### config.mk
export PLATFORM = ihp-sg13g2
export DESIGN_NAME = rfid_inventory_sequencer_flat
export DESIGN_NICKNAME = d
export VERILOG_FILES = /design/src/rtl/rfid_cmd_if.sv /design/src/rtl/rfid_inventory_sequencer.sv /design/src/flat_wrapper.sv
export SDC_FILE = /design/constraint.sdc
export NUM_CORES = 1
export LEC_CHECK = 0
export BUFFER_PORTS_ARGS = -buffer_cell sg13g2_buf_2
export CORE_MARGIN = 25
export CORE_UTILIZATION = 30
export DETAILED_ROUTE_END_ITERATION = 7
export HOLD_SLACK_MARGIN = 0.02
export PLACE_DENSITY = 0.52
export SETUP_SLACK_MARGIN = 0.1
export SYNTH_ARGS = -nofsm -noshare
export SYNTH_HDL_FRONTEND = slang
export SYNTH_SLANG_ARGS = --single-unit
### constraint.sdc
create_clock -name clk_10m -period 2.7 [get_ports clk_10m]
set_clock_uncertainty 0.05 [all_clocks]
set_input_delay 0 -clock clk_10m [delete_from_list [all_inputs] [get_ports clk_10m]]
set_output_delay 0 -clock clk_10m [all_outputs]
set_load 0.005 [all_outputs]
### src/rtl/rfid_cmd_if.sv
`timescale 1ns/1ps
// rfid_cmd_if: command handshake to the encoder and decoded tag reply strobe
interface rfid_cmd_if;
  logic       cmd_req;
  logic [2:0] cmd_type;
  logic       cmd_ack;
  logic       rx_valid;
  logic       rx_crc_ok;
  modport master (output cmd_req, cmd_type, input cmd_ack, rx_valid, rx_crc_ok);
  modport slave (input cmd_req, cmd_type, output cmd_ack, rx_valid, rx_crc_ok);
endinterface

### src/rtl/rfid_inventory_sequencer.sv
`timescale 1ns/1ps
// rfid_inventory_sequencer: SORT/QUERY/ACK/READ/WRITE inventory round with retry, done/err and phase LEDs
module rfid_inventory_sequencer #(
  parameter int TIMEOUT_CYC = 2000,
  parameter int TO_W = 16,
  parameter int MAX_RETRY = 3
) (
  input  logic       clk_10m,
  input  logic       rst_p,
  input  logic       start,
  input  logic       abort,
  rfid_cmd_if.master cmd,
  output logic       busy,
  output logic       done,
  output logic       err,
  output logic [1:0] retry_cnt,
  output logic       led_sort,
  output logic       led_query,
  output logic       led_ack,
  output logic       led_read,
  output logic       led_write,
  output logic       led_done
);
  typedef enum logic [1:0] {IDLE, SEND, WAIT, DONE} state_t;
  localparam logic [2:0] SORT = 3'd0, QUERY = 3'd1, WRITE = 3'd4;
  localparam logic [TO_W-1:0] TO_LAST = TO_W'(TIMEOUT_CYC - 1);
  localparam logic [2:0] RETRY_LIM = 3'(MAX_RETRY);
  state_t state;
  logic [2:0] ph;
  logic [TO_W-1:0] timer;
  logic cmd_req;
  logic [2:0] retry_nxt;
  assign retry_nxt = {1'b0, retry_cnt} + 3'd1;
  assign cmd.cmd_req = cmd_req;
  assign cmd.cmd_type = ph;
  assign {led_write, led_read, led_ack, led_query, led_sort} = (state == SEND || state == WAIT) ? 5'b1 << ph : 5'b0;
  assign led_done = done;
  // abort shares the reset path so it beats start, cmd_ack and rx_valid
  always_ff @(posedge clk_10m) begin
    if (rst_p || abort) begin
      state <= IDLE;
      ph <= SORT;
      timer <= '0;
      cmd_req <= 1'b0;
      busy <= 1'b0;
      done <= 1'b0;
      err <= 1'b0;
      retry_cnt <= 2'd0;
    end else begin
      case (state)
        IDLE, DONE: if (start) begin
          state <= SEND;
          ph <= SORT;
          cmd_req <= 1'b1;
          busy <= 1'b1;
          done <= 1'b0;
          err <= 1'b0;
          retry_cnt <= 2'd0;
        end
        // entering SEND with cmd_req low gives one idle cycle between commands
        SEND: if (cmd_req && cmd.cmd_ack) begin
          cmd_req <= 1'b0;
          timer <= '0;
          if (ph == SORT) ph <= QUERY;
          else state <= WAIT;
        end else cmd_req <= 1'b1;
        WAIT: if (cmd.rx_valid && cmd.rx_crc_ok) begin
          if (ph == WRITE) begin
            state <= DONE;
            ph <= SORT;
            busy <= 1'b0;
            done <= 1'b1;
            err <= 1'b0;
          end else begin
            state <= SEND;
            ph <= ph + 3'd1;
          end
        end else if (cmd.rx_valid || timer == TO_LAST) begin
          if (retry_nxt >= RETRY_LIM) begin
            state <= DONE;
            ph <= SORT;
            busy <= 1'b0;
            done <= 1'b1;
            err <= 1'b1;
            retry_cnt <= RETRY_LIM[1:0];
          end else begin
            state <= SEND;
            ph <= QUERY;
            retry_cnt <= retry_nxt[1:0];
          end
        end else timer <= timer + 1'b1;
      endcase
    end
  end
endmodule

### src/flat_wrapper.sv
// flat-port wrapper written by rule: the top's interface ports become plain ports
module rfid_inventory_sequencer_flat 
#(
  parameter int TIMEOUT_CYC = 2000,
  parameter int TO_W = 16,
  parameter int MAX_RETRY = 3
)
  (clk_10m, rst_p, start, abort, busy, done, err, retry_cnt, led_sort, led_query, led_ack, led_read, led_write, led_done, cmd_cmd_req, cmd_cmd_type, cmd_cmd_ack, cmd_rx_valid, cmd_rx_crc_ok);
  rfid_cmd_if cmd_i ();
  input  logic clk_10m;
  input  logic rst_p;
  input  logic start;
  input  logic abort;
  output logic busy;
  output logic done;
  output logic err;
  output logic [1:0] retry_cnt;
  output logic led_sort;
  output logic led_query;
  output logic led_ack;
  output logic led_read;
  output logic led_write;
  output logic led_done;
  output wire logic [$bits(cmd_i.cmd_req)-1:0] cmd_cmd_req;
  output wire logic [$bits(cmd_i.cmd_type)-1:0] cmd_cmd_type;
  input wire logic [$bits(cmd_i.cmd_ack)-1:0] cmd_cmd_ack;
  input wire logic [$bits(cmd_i.rx_valid)-1:0] cmd_rx_valid;
  input wire logic [$bits(cmd_i.rx_crc_ok)-1:0] cmd_rx_crc_ok;
  assign cmd_cmd_req = cmd_i.cmd_req;
  assign cmd_cmd_type = cmd_i.cmd_type;
  assign cmd_i.cmd_ack = cmd_cmd_ack;
  assign cmd_i.rx_valid = cmd_rx_valid;
  assign cmd_i.rx_crc_ok = cmd_rx_crc_ok;
  rfid_inventory_sequencer #(.TIMEOUT_CYC(TIMEOUT_CYC), .TO_W(TO_W), .MAX_RETRY(MAX_RETRY)) u_core (.clk_10m(clk_10m), .rst_p(rst_p), .start(start), .abort(abort), .cmd(cmd_i), .busy(busy), .done(done), .err(err), .retry_cnt(retry_cnt), .led_sort(led_sort), .led_query(led_query), .led_ack(led_ack), .led_read(led_read), .led_write(led_write), .led_done(led_done));
endmodule
==> results.toml, run 1 <==
[placement]
dp_hpwl_um = 3770
port_buffers = 21
dp_cells = 223
gp_congestion = 0.515

[setup_path]
r2r-end = "u_core.timer[2]"
crit_path_max_fanout = 8
crit_path_end_kind = "flip-flop"
critPathKind = "reg2reg"
r2r_slack_ps = 1180
startpoint_type = "flip-flop"
reg2reg_depth = 8
cp_data_required_time_ps = 2720
arrival_ps = 1550
r2r_start = "u_core.timer[0]"

[synthesis]
ys_seq_area_share_pct = 47.1
synth_warnings = 1
synth_cell_types = 35
synth_area_per_cell_um2 = 15.9
synth_ff_type = "dfrbpq_1"
synth_area_um2 = 2810
synthCells = 177
synth_seq_cells = 27

[clock_tree]
clock_path_buffers = 2
cts-root-buf = "buf_4"
cts.sinks = 27
cts_tree = "done"
cts_max_level = 2
post-cts-setup-buffers = 0
cts.clk_slew.worst_paths_ps = 50
worstSkewPairLatency_ps = 190
cts_buffers = 5

[grt]
grt_pass1_vias = 1329
grt_max_degree = 9
antenna_found_initial = 0
track_usage_pct = 3.18
grt_first_pass_wirelength_um = 7780
gr-total-overflow = 0

[power_and_ir_drop]
p_int_uw = 624
switching_share_pct = 14.2
seqPwrFrac_pct = 74.8
ir_drop_v = 0.00116
clkPwrFrac_pct = 20.9
total_leakage_power_nw = 370
p_switching_uw = 103
combPwrFrac_pct = 4.3
cellPowerDensity_nw_per_um2 = 225

[die]
die_x_um = 147
die_height_um = 147
core_region_area_um2 = 9070
ios = 22
dieArea_um2 = 21500
num_rows = 25
start_util_pct = 31.0
nWellTaps = 0

[layout]
drive_above_1_share_pct = 14.7
multi_input_area_um2 = 1320
n_antenna_cell = 0
fin_util_pct = 35.6
syn2layout_area_growth_pct = 15.1
regArea_um2 = 1320
final_net_count = 239
nFillCells = 612
layout_common_cells = "dfrbpq_1 (27), tiehi (27), buf_2 (21), nor2_1 (18), a21oi_1 (14)"
final_cells = 231

[flow_run]
max_cap_violations = 0

[timing]
timing.final.crit_share_pct = 56.4
finalSetupTns_ps = 0
slew_headroom_pct = 86.0
finalCriticalPeriod_ps = 1520
setup_viol = 0
rsz0062_at_grt = "false"
hold_violations = 0
fmax_ghz = 0.657
slew_violations = 0
hold_ws_ps = 26.9
worst_slew_pin_slew_ps = 351
drv_fanout = 0

[route]
drt_iter0_drc = 32
wirelength_um = 4730
drt-vias-per-instance = 5.50
detailroute.via_count = 1271
drc = 0
dr.pass1.iters = 4
ant_nets = 0
wire_per_inst_um = 20.5

[worst_hold_path]
min_path_type = "in2reg"
hold_end = "u_core.cmd.cmd_type[0]"
min_path_cells = 3
worstHoldStart = "rst_p"

[outcome]
status = "finished clean"
[routing by layer]
layer | routed length [um] | share of wire (%) | track usage (%) | vias up
Metal3 | 2300 | 49 | 5.72 | 4
Metal1 | - | - | - | 716
Metal4 | 15 | 0.32 | 0 | 0
Metal2 | 2420 | 51 | 7.14 | 551
Metal5 | 0 | 0 | 0 | -
[area by class of cell]
cell class                      instances  share of cell area [%]
Clock inverter                          1                   0.168
Tie cell                               27                    6.06
Multi-Input combinational cell        134                    40.9
Inverter                                7                    1.18
Clock buffer                            5                    2.25
Timing Repair Buffer                   30                    8.48
Sequential cell                        27                    40.9
[sequential cells by signal, indices dropped and copies added, names as in the netlist]
name / flops
u_core.busy: 1
u_core.cmd.cmd_req: 1
u_core.cmd.cmd_type: 3
u_core.done: 1
u_core.err: 1
u_core.retry_cnt: 2
u_core.state: 2
u_core.timer: 16
[Yosys cell counts, types with 2 or more instances]
master | count | area (um2)
nand2b_1 | 5 | 45.4
dfrbpq_1 | 27 | 1320
nor2b_1 | 5 | 45.4
buf_8 | 3 | 70.8
nor3_1 | 7 | 63.5
a21oi_1 | 14 | 127
and4_1 | 3 | 43.5
buf_2 | 2 | 18.1
and3_1 | 2 | 25.4
buf_1 | 2 | 14.5
nor2_1 | 18 | 131
or3_1 | 6 | 76.2
nand3_1 | 12 | 109
nor4_1 | 4 | 43.5
nand4_1 | 6 | 65.3
a21o_1 | 2 | 25.4
inv_1 | 7 | 38.1
and2_1 | 6 | 54.4
or2_1 | 3 | 27.2
nand2b_2 | 2 | 29.0
nand2_1 | 11 | 79.8
o21ai_1 | 11 | 99.8
xor2_1 | 7 | 102
[stage by stage]
step           setup WS, ps  instance area (um2)  power (mW)
2_1_floorplan          1510                 3000       0.572
3_3_place_gp           1250                 3120       0.582
3_5_place_dp           1190                 3120       0.582
4_1_cts                1170                 3230       0.737
5_1_grt                1050                 3230       0.756
6_report               1180                 3230       0.728
[timing repair]
| item | in CTS | in global routing |
|---|---|---|
| endpoints found under the hold margin | 5 | 0 |
| resized for setup | 0 | 0 |
| setup endpoints to repair | 0 | 0 |
| hold buffers | 2 | 0 |
[worst max path at each step]
stage	start	endpoint	slack [ps]	depth (start not counted)
after global routing	u_core.timer[0]	u_core.timer[3]	1050	8
after global placement	u_core.timer[0]	u_core.timer[3]	1250	8
after CTS	u_core.timer[0]	u_core.timer[3]	1170	8
after detailed placement	u_core.timer[0]	u_core.timer[3]	1190	8
final	u_core.timer[0]	u_core.timer[2]	1180	8
after floorplan	u_core.timer[0]	u_core.timer[2]	1510	8
[kinds of logic after synthesis]
kind of cell	share of synthesized area, %
buf+inv	5.56
simple gates	31.9
compound gates	10.4
xor+xnor	4.13
mux	0.646
other cells	0.258
flops	47.1
[critical path, cell delays in order, from the launching register on]
cell and delay (ps):
dfrbpq_1 250, and4_1 220, and3_1 120, a21o_2 120, buf_1 130, and2_2 160, buf_1 170, or3_1 130
a21oi_1 50
[power groups by stage]
stage / registers [mW] / clock network, mW / logic, mW
finish: 0.544 / 0.152 / 0.0313
global route: 0.543 / 0.178 / 0.0358
CTS: 0.544 / 0.162 / 0.0316
detailed placement: 0.552 / 0 / 0.0298
global placement: 0.552 / 0 / 0.0301
floorplan: 0.551 / 0 / 0.0205
No activity file was read; power rests on OpenSTA's default activity.
==> run 2: changes to the inputs <==
clock period = 1.5 ns   (was 2.7 ns; I/O delays follow)
==> results.toml, run 2 (synthesized netlist as in run 1, its figures left out) <==
[outcome]
status = "finished clean"

[setup_path]
cp_data_required_time_ps = 1530
worstPathCellList = "and4_1, and3_1, a21o_2, buf_1, nand3_1, mux2_1, nor2_2"
crit_path_end_kind = "flip-flop"
r2r_slack_ps = 170
critical-path-top-delay-family = "simple AND/OR/NAND/NOR gates"
startpoint_type = "flip-flop"
reg2reg_depth = 7
critPathKind = "reg2reg"
path_buf_inv = 1
r2r_start = "u_core.timer[0]"
arrival_ps = 1360
crit_path_max_fanout = 7
r2r-end = "u_core.cmd.cmd_type[0]"
cpMaxStageDelayCell = "dfrbpq_2"
critPathMaxStageDelay_ps = 220

[power_and_ir_drop]
ir_drop_v = 0.00453
total_leakage_power_nw = 366
cellPowerDensity_nw_per_um2 = 400

[layout]
final_common_cell = "tiehi"
top_register = "u_core.timer"
final_net_count = 249
largest_reg_flops = 16
multi_input_area_um2 = 1320
final_cells = 241
syn2layout_area_growth_pct = 18.2
layout_common_cells = "tiehi (27), dfrbpq_1 (24), buf_2 (22), nor2_1 (18), buf_1 (15)"
nFillCells = 616
regArea_um2 = 1330
drive_above_1_share_pct = 16.2
n_antenna_cell = 0

[worst_hold_path]
worstHoldStart = "rst_p"
hold_end = "u_core.cmd.cmd_type[0]"
min_path_cells = 3
min_path_type = "in2reg"

[die]
ios = 22
nWellTaps = 0
die_height_um = 147
core_region_area_um2 = 9070
num_rows = 25
dieArea_um2 = 21500
die_x_um = 147
start_util_pct = 31.0

[route]
detailroute.via_count = 1313
drt_iter0_drc = 36
drc = 0
ant_nets = 0
wirelength_um = 5050
wire_per_inst_um = 21.0
dr.pass1.iters = 4
drt-vias-per-instance = 5.45

[timing]
slew_violations = 0
worst_slew_pin_slew_ps = 382
setup_viol = 0
finalCriticalPeriod_ps = 1330
drv_fanout = 0
rsz0062_at_grt = "true"
finalSetupTns_ps = 0
timing.final.crit_share_pct = 88.4
hold_violations = 0
slew_headroom_pct = 84.8
fmax_ghz = 0.754

[grt]
antenna_found_initial = 0
grt_max_degree = 9
grt_pass1_vias = 1335
grt_first_pass_wirelength_um = 8040
track_usage_pct = 3.34
gr-total-overflow = 0

[placement]
gp_congestion = 0.518
dp_cells = 225
port_buffers = 21
dp_hpwl_um = 3880

[clock_tree]
clock_path_buffers = 2
cts_buffers = 5
cts_max_level = 2
cts_tree = "done"
cts.clk_slew.worst_paths_ps = 50
cts-root-buf = "buf_4"
worstSkewPairLatency_ps = 200
cts.sinks = 27

[flow_run]
max_cap_violations = 0
run 2: cell types whose count changed in the layout (fill, tap and decap cells not counted), sizes merged:
cell | previous run | this run
buf | 33 | 43
run 2: how the worst max path moves through the flow:
stage	from	endpoint	cells after the start
floorplan	u_core.timer[0]	u_core.timer[2]	8
global placement	u_core.timer[0]	u_core.cmd.cmd_type[0]	7
detailed placement	u_core.timer[0]	u_core.cmd.cmd_type[0]	7
CTS	u_core.timer[0]	u_core.cmd.cmd_type[0]	7
global route	u_core.timer[4]	u_core.cmd.cmd_type[0]	7
finish	u_core.timer[0]	u_core.cmd.cmd_type[0]	7
run 2: final cells by class:
class	count	area share, %
Tie cell	27	5.90
Timing Repair Buffer	40	10.7
Inverter	7	1.15
Clock buffer	5	2.19
Clock inverter	1	0.164
Sequential cell	27	40.0
Multi-Input combinational cell	134	39.9
run 2: what timing repair did:
action	in CTS	in global routing
endpoints found under the setup margin	0	12
setup buffers	0	8
hold buffers	2	0
gates resized for setup	0	3
endpoints found under the hold margin	4	0
run 2: metrics by stage:
step / worst slack (ps) / instance area (um2) / hold WS [ps] / total power [mW] / util (%)
global placement: 179 / 3140 / 168 / 1.05 / 34.6
finish: 174 / 3320 / 22.7 / 1.33 / 36.6
floorplan: 314 / 3000 / 78.4 / 1.03 / -
global route: 84.1 / 3320 / 24.9 / 1.39 / 36.6
CTS: 147 / 3250 / 21.6 / 1.34 / 35.8
detailed placement: 173 / 3140 / 168 / 1.05 / 34.6
run 2: power breakdown:
group,total (mW),switching [mW],internal (mW)
Sequential,0.979,0.00336,0.976
Clock,0.286,0.160,0.126
Combinational,0.0609,0.0360,0.0248
run 2: per-layer routing:
layer | wire (um) | track usage, %
Metal5 | 0 | 0
Metal4 | 36 | 0
Metal3 | 2400 | 5.70
Metal2 | 2620 | 7.90
run 2: worst register-to-register path: cells and delay by family (launching register included):
family	cells	stage delay (ps)
AND/OR/NAND/NOR	4	520
flip-flops	1	220
multiplexers	1	170
buffers and inverters	1	110
AO/OA/AOI/OAI	1	150
==> run 3: changes to the inputs <==
REMOVE_ABC_BUFFERS = 1   (was not set)
clock period = 1.4 ns   (was 1.5 ns; I/O delays follow)
==> results.toml, run 3 (synthesized netlist as in run 1, its figures left out) <==
[outcome]
status = "finished clean"

[layout]
drive_above_1_share_pct = 18.8
nFillCells = 594
final_net_count = 253
n_antenna_cell = 0
stdcell_area_um2 = 3390
final_common_cell = "tiehi"
largest_reg_flops = 16
top_register = "u_core.timer"
layout_common_cells = "tiehi (27), buf_2 (23), dfrbpq_1 (21), nor2_1 (18), buf_1 (16)"
syn2layout_area_growth_pct = 20.7

[route]
detailroute.via_count = 1310
ant_nets = 0
wire_per_inst_um = 20.3
wirelength_um = 4970
metal4WireLength_um = 0
drt_iter0_drc = 83
dr.pass1.iters = 4
drt-vias-per-instance = 5.35
drc = 0
route.metal3.wl_um = 2400
wl_metal2_um = 2560

[setup_path]
arrival_ps = 1250
path_buf_inv = 0
r2r_slack_ps = 170
cp_data_required_time_ps = 1420
r2r_start = "u_core.timer[8]"
startpoint_type = "flip-flop"
worstPathCellList = "and3_1, and4_1, and4_2, nand2_1, or3_1, a21oi_1"
critical-path-top-delay-family = "simple AND/OR/NAND/NOR gates"
crit_path_end_kind = "flip-flop"
cpMaxStageDelayCell = "dfrbpq_2"
crit_path_max_fanout = 4
reg2reg_depth = 6
critPathKind = "reg2reg"
r2r-end = "u_core.timer[15]"
critPathMaxStageDelay_ps = 220

[timing]
worst_slew_pin_slew_ps = 176
finalCriticalPeriod_ps = 1230
finalSetupTns_ps = 0
drv_fanout = 0
hold_violations = 0
slew_violations = 0
rsz0062_at_grt = "true"
fmax_ghz = 0.816
timing.final.crit_share_pct = 87.5
setup_viol = 0
slew_headroom_pct = 93.0

[placement]
dp_hpwl_um = 3850
port_buffers = 21
placed_area_um2 = 3180
gp_congestion = 0.520

[die]
dieArea_um2 = 21500
die_x_um = 147
core_region_area_um2 = 9070
ios = 22
start_util_pct = 31.0
nWellTaps = 0
die_height_um = 147
num_rows = 25

[grt]
gr-total-overflow = 0
antenna_found_initial = 0
grt_first_pass_wirelength_um = 7740
track_usage_pct = 3.21
grt_max_degree = 9
grt_pass1_vias = 1333

[power_and_ir_drop]
total_leakage_power_nw = 366
p_total_mw = 1.42
cellPowerDensity_nw_per_um2 = 419
ir_drop_v = 0.00319

[clock_tree]
worstSkewPairLatency_ps = 200
cts.sinks = 27
cts_max_level = 2
cts_tree = "done"
cts.clk_slew.worst_paths_ps = 50
cts-root-buf = "buf_4"
cts_buffers = 5
clock_path_buffers = 2

[worst_hold_path]
min_path_type = "in2reg"
min_path_cells = 4
worstHoldStart = "cmd_rx_valid"
hold_end = "u_core.err"

[flow_run]
max_cap_violations = 0
## run 3: power by group
part	switching, mW	internal [mW]
Combinational	0.0393	0.0304
Sequential	0.00358	1.05
Clock	0.165	0.134
## run 3: repair_timing
| action | CTS | global route |
|---|---|---|
| endpoints found under the setup margin | 0 | 13 |
| endpoints found under the hold margin | 7 | 0 |
| resized for setup | 0 | 10 |
| setup buffers | 0 | 6 |
| hold buffers | 4 | 0 |
## run 3: layout make-up
class | count | area [um2] | share of cell area (%)
clock buffer | 5 | 72.6 | 2.14
clock inverter | 1 | 5.44 | 0.161
inverter | 7 | 38.1 | 1.12
multi-input combinational | 134 | 1330 | 39.3
sequential | 27 | 1330 | 39.3
tie | 27 | 196 | 5.78
timing repair buffer | 44 | 414 | 12.2
## run 3: how the worst max path moves through the flow
stage	startpoint	endpoint	cells after the start
2_1_floorplan	u_core.timer[0]	u_core.timer[15]	6
3_3_place_gp	u_core.state[1]	u_core.timer[8]	7
5_1_grt	u_core.timer[1]	u_core.timer[1]	7
6_report	u_core.timer[8]	u_core.timer[15]	6
3_5_place_dp	u_core.state[1]	u_core.timer[11]	7
4_1_cts	u_core.state[1]	u_core.timer[11]	7
## run 3: worst reg2reg max path: stages, from the launching register on
cell	delay (ps)
dfrbpq_2	220
and3_1	140
and4_1	180
and4_2	220
nand2_1	80
or3_1	140
a21oi_1	80
## run 3: routing by layer
| layer | GRT usage, % | share of wire, % |
|---|---|---|
| Metal5 | 0 | 0 |
| Metal2 | 7.09 | 52 |
| Metal4 | 0 | 0 |
| Metal3 | 5.85 | 48 |
## run 3: metrics by stage
stage / setup slack, ps / hold slack (ps) / instances / util, %
3_5_place_dp: 129 / 163 / 229 / 35.1
3_3_place_gp: 143 / 169 / 229 / 35.1
4_1_cts: 114 / 102 / 239 / 36.6
6_report: 175 / 124 / 245 / 37.4
5_1_grt: 82.7 / 130 / 245 / 37.4
2_1_floorplan: 242 / 78.4 / 195 / -
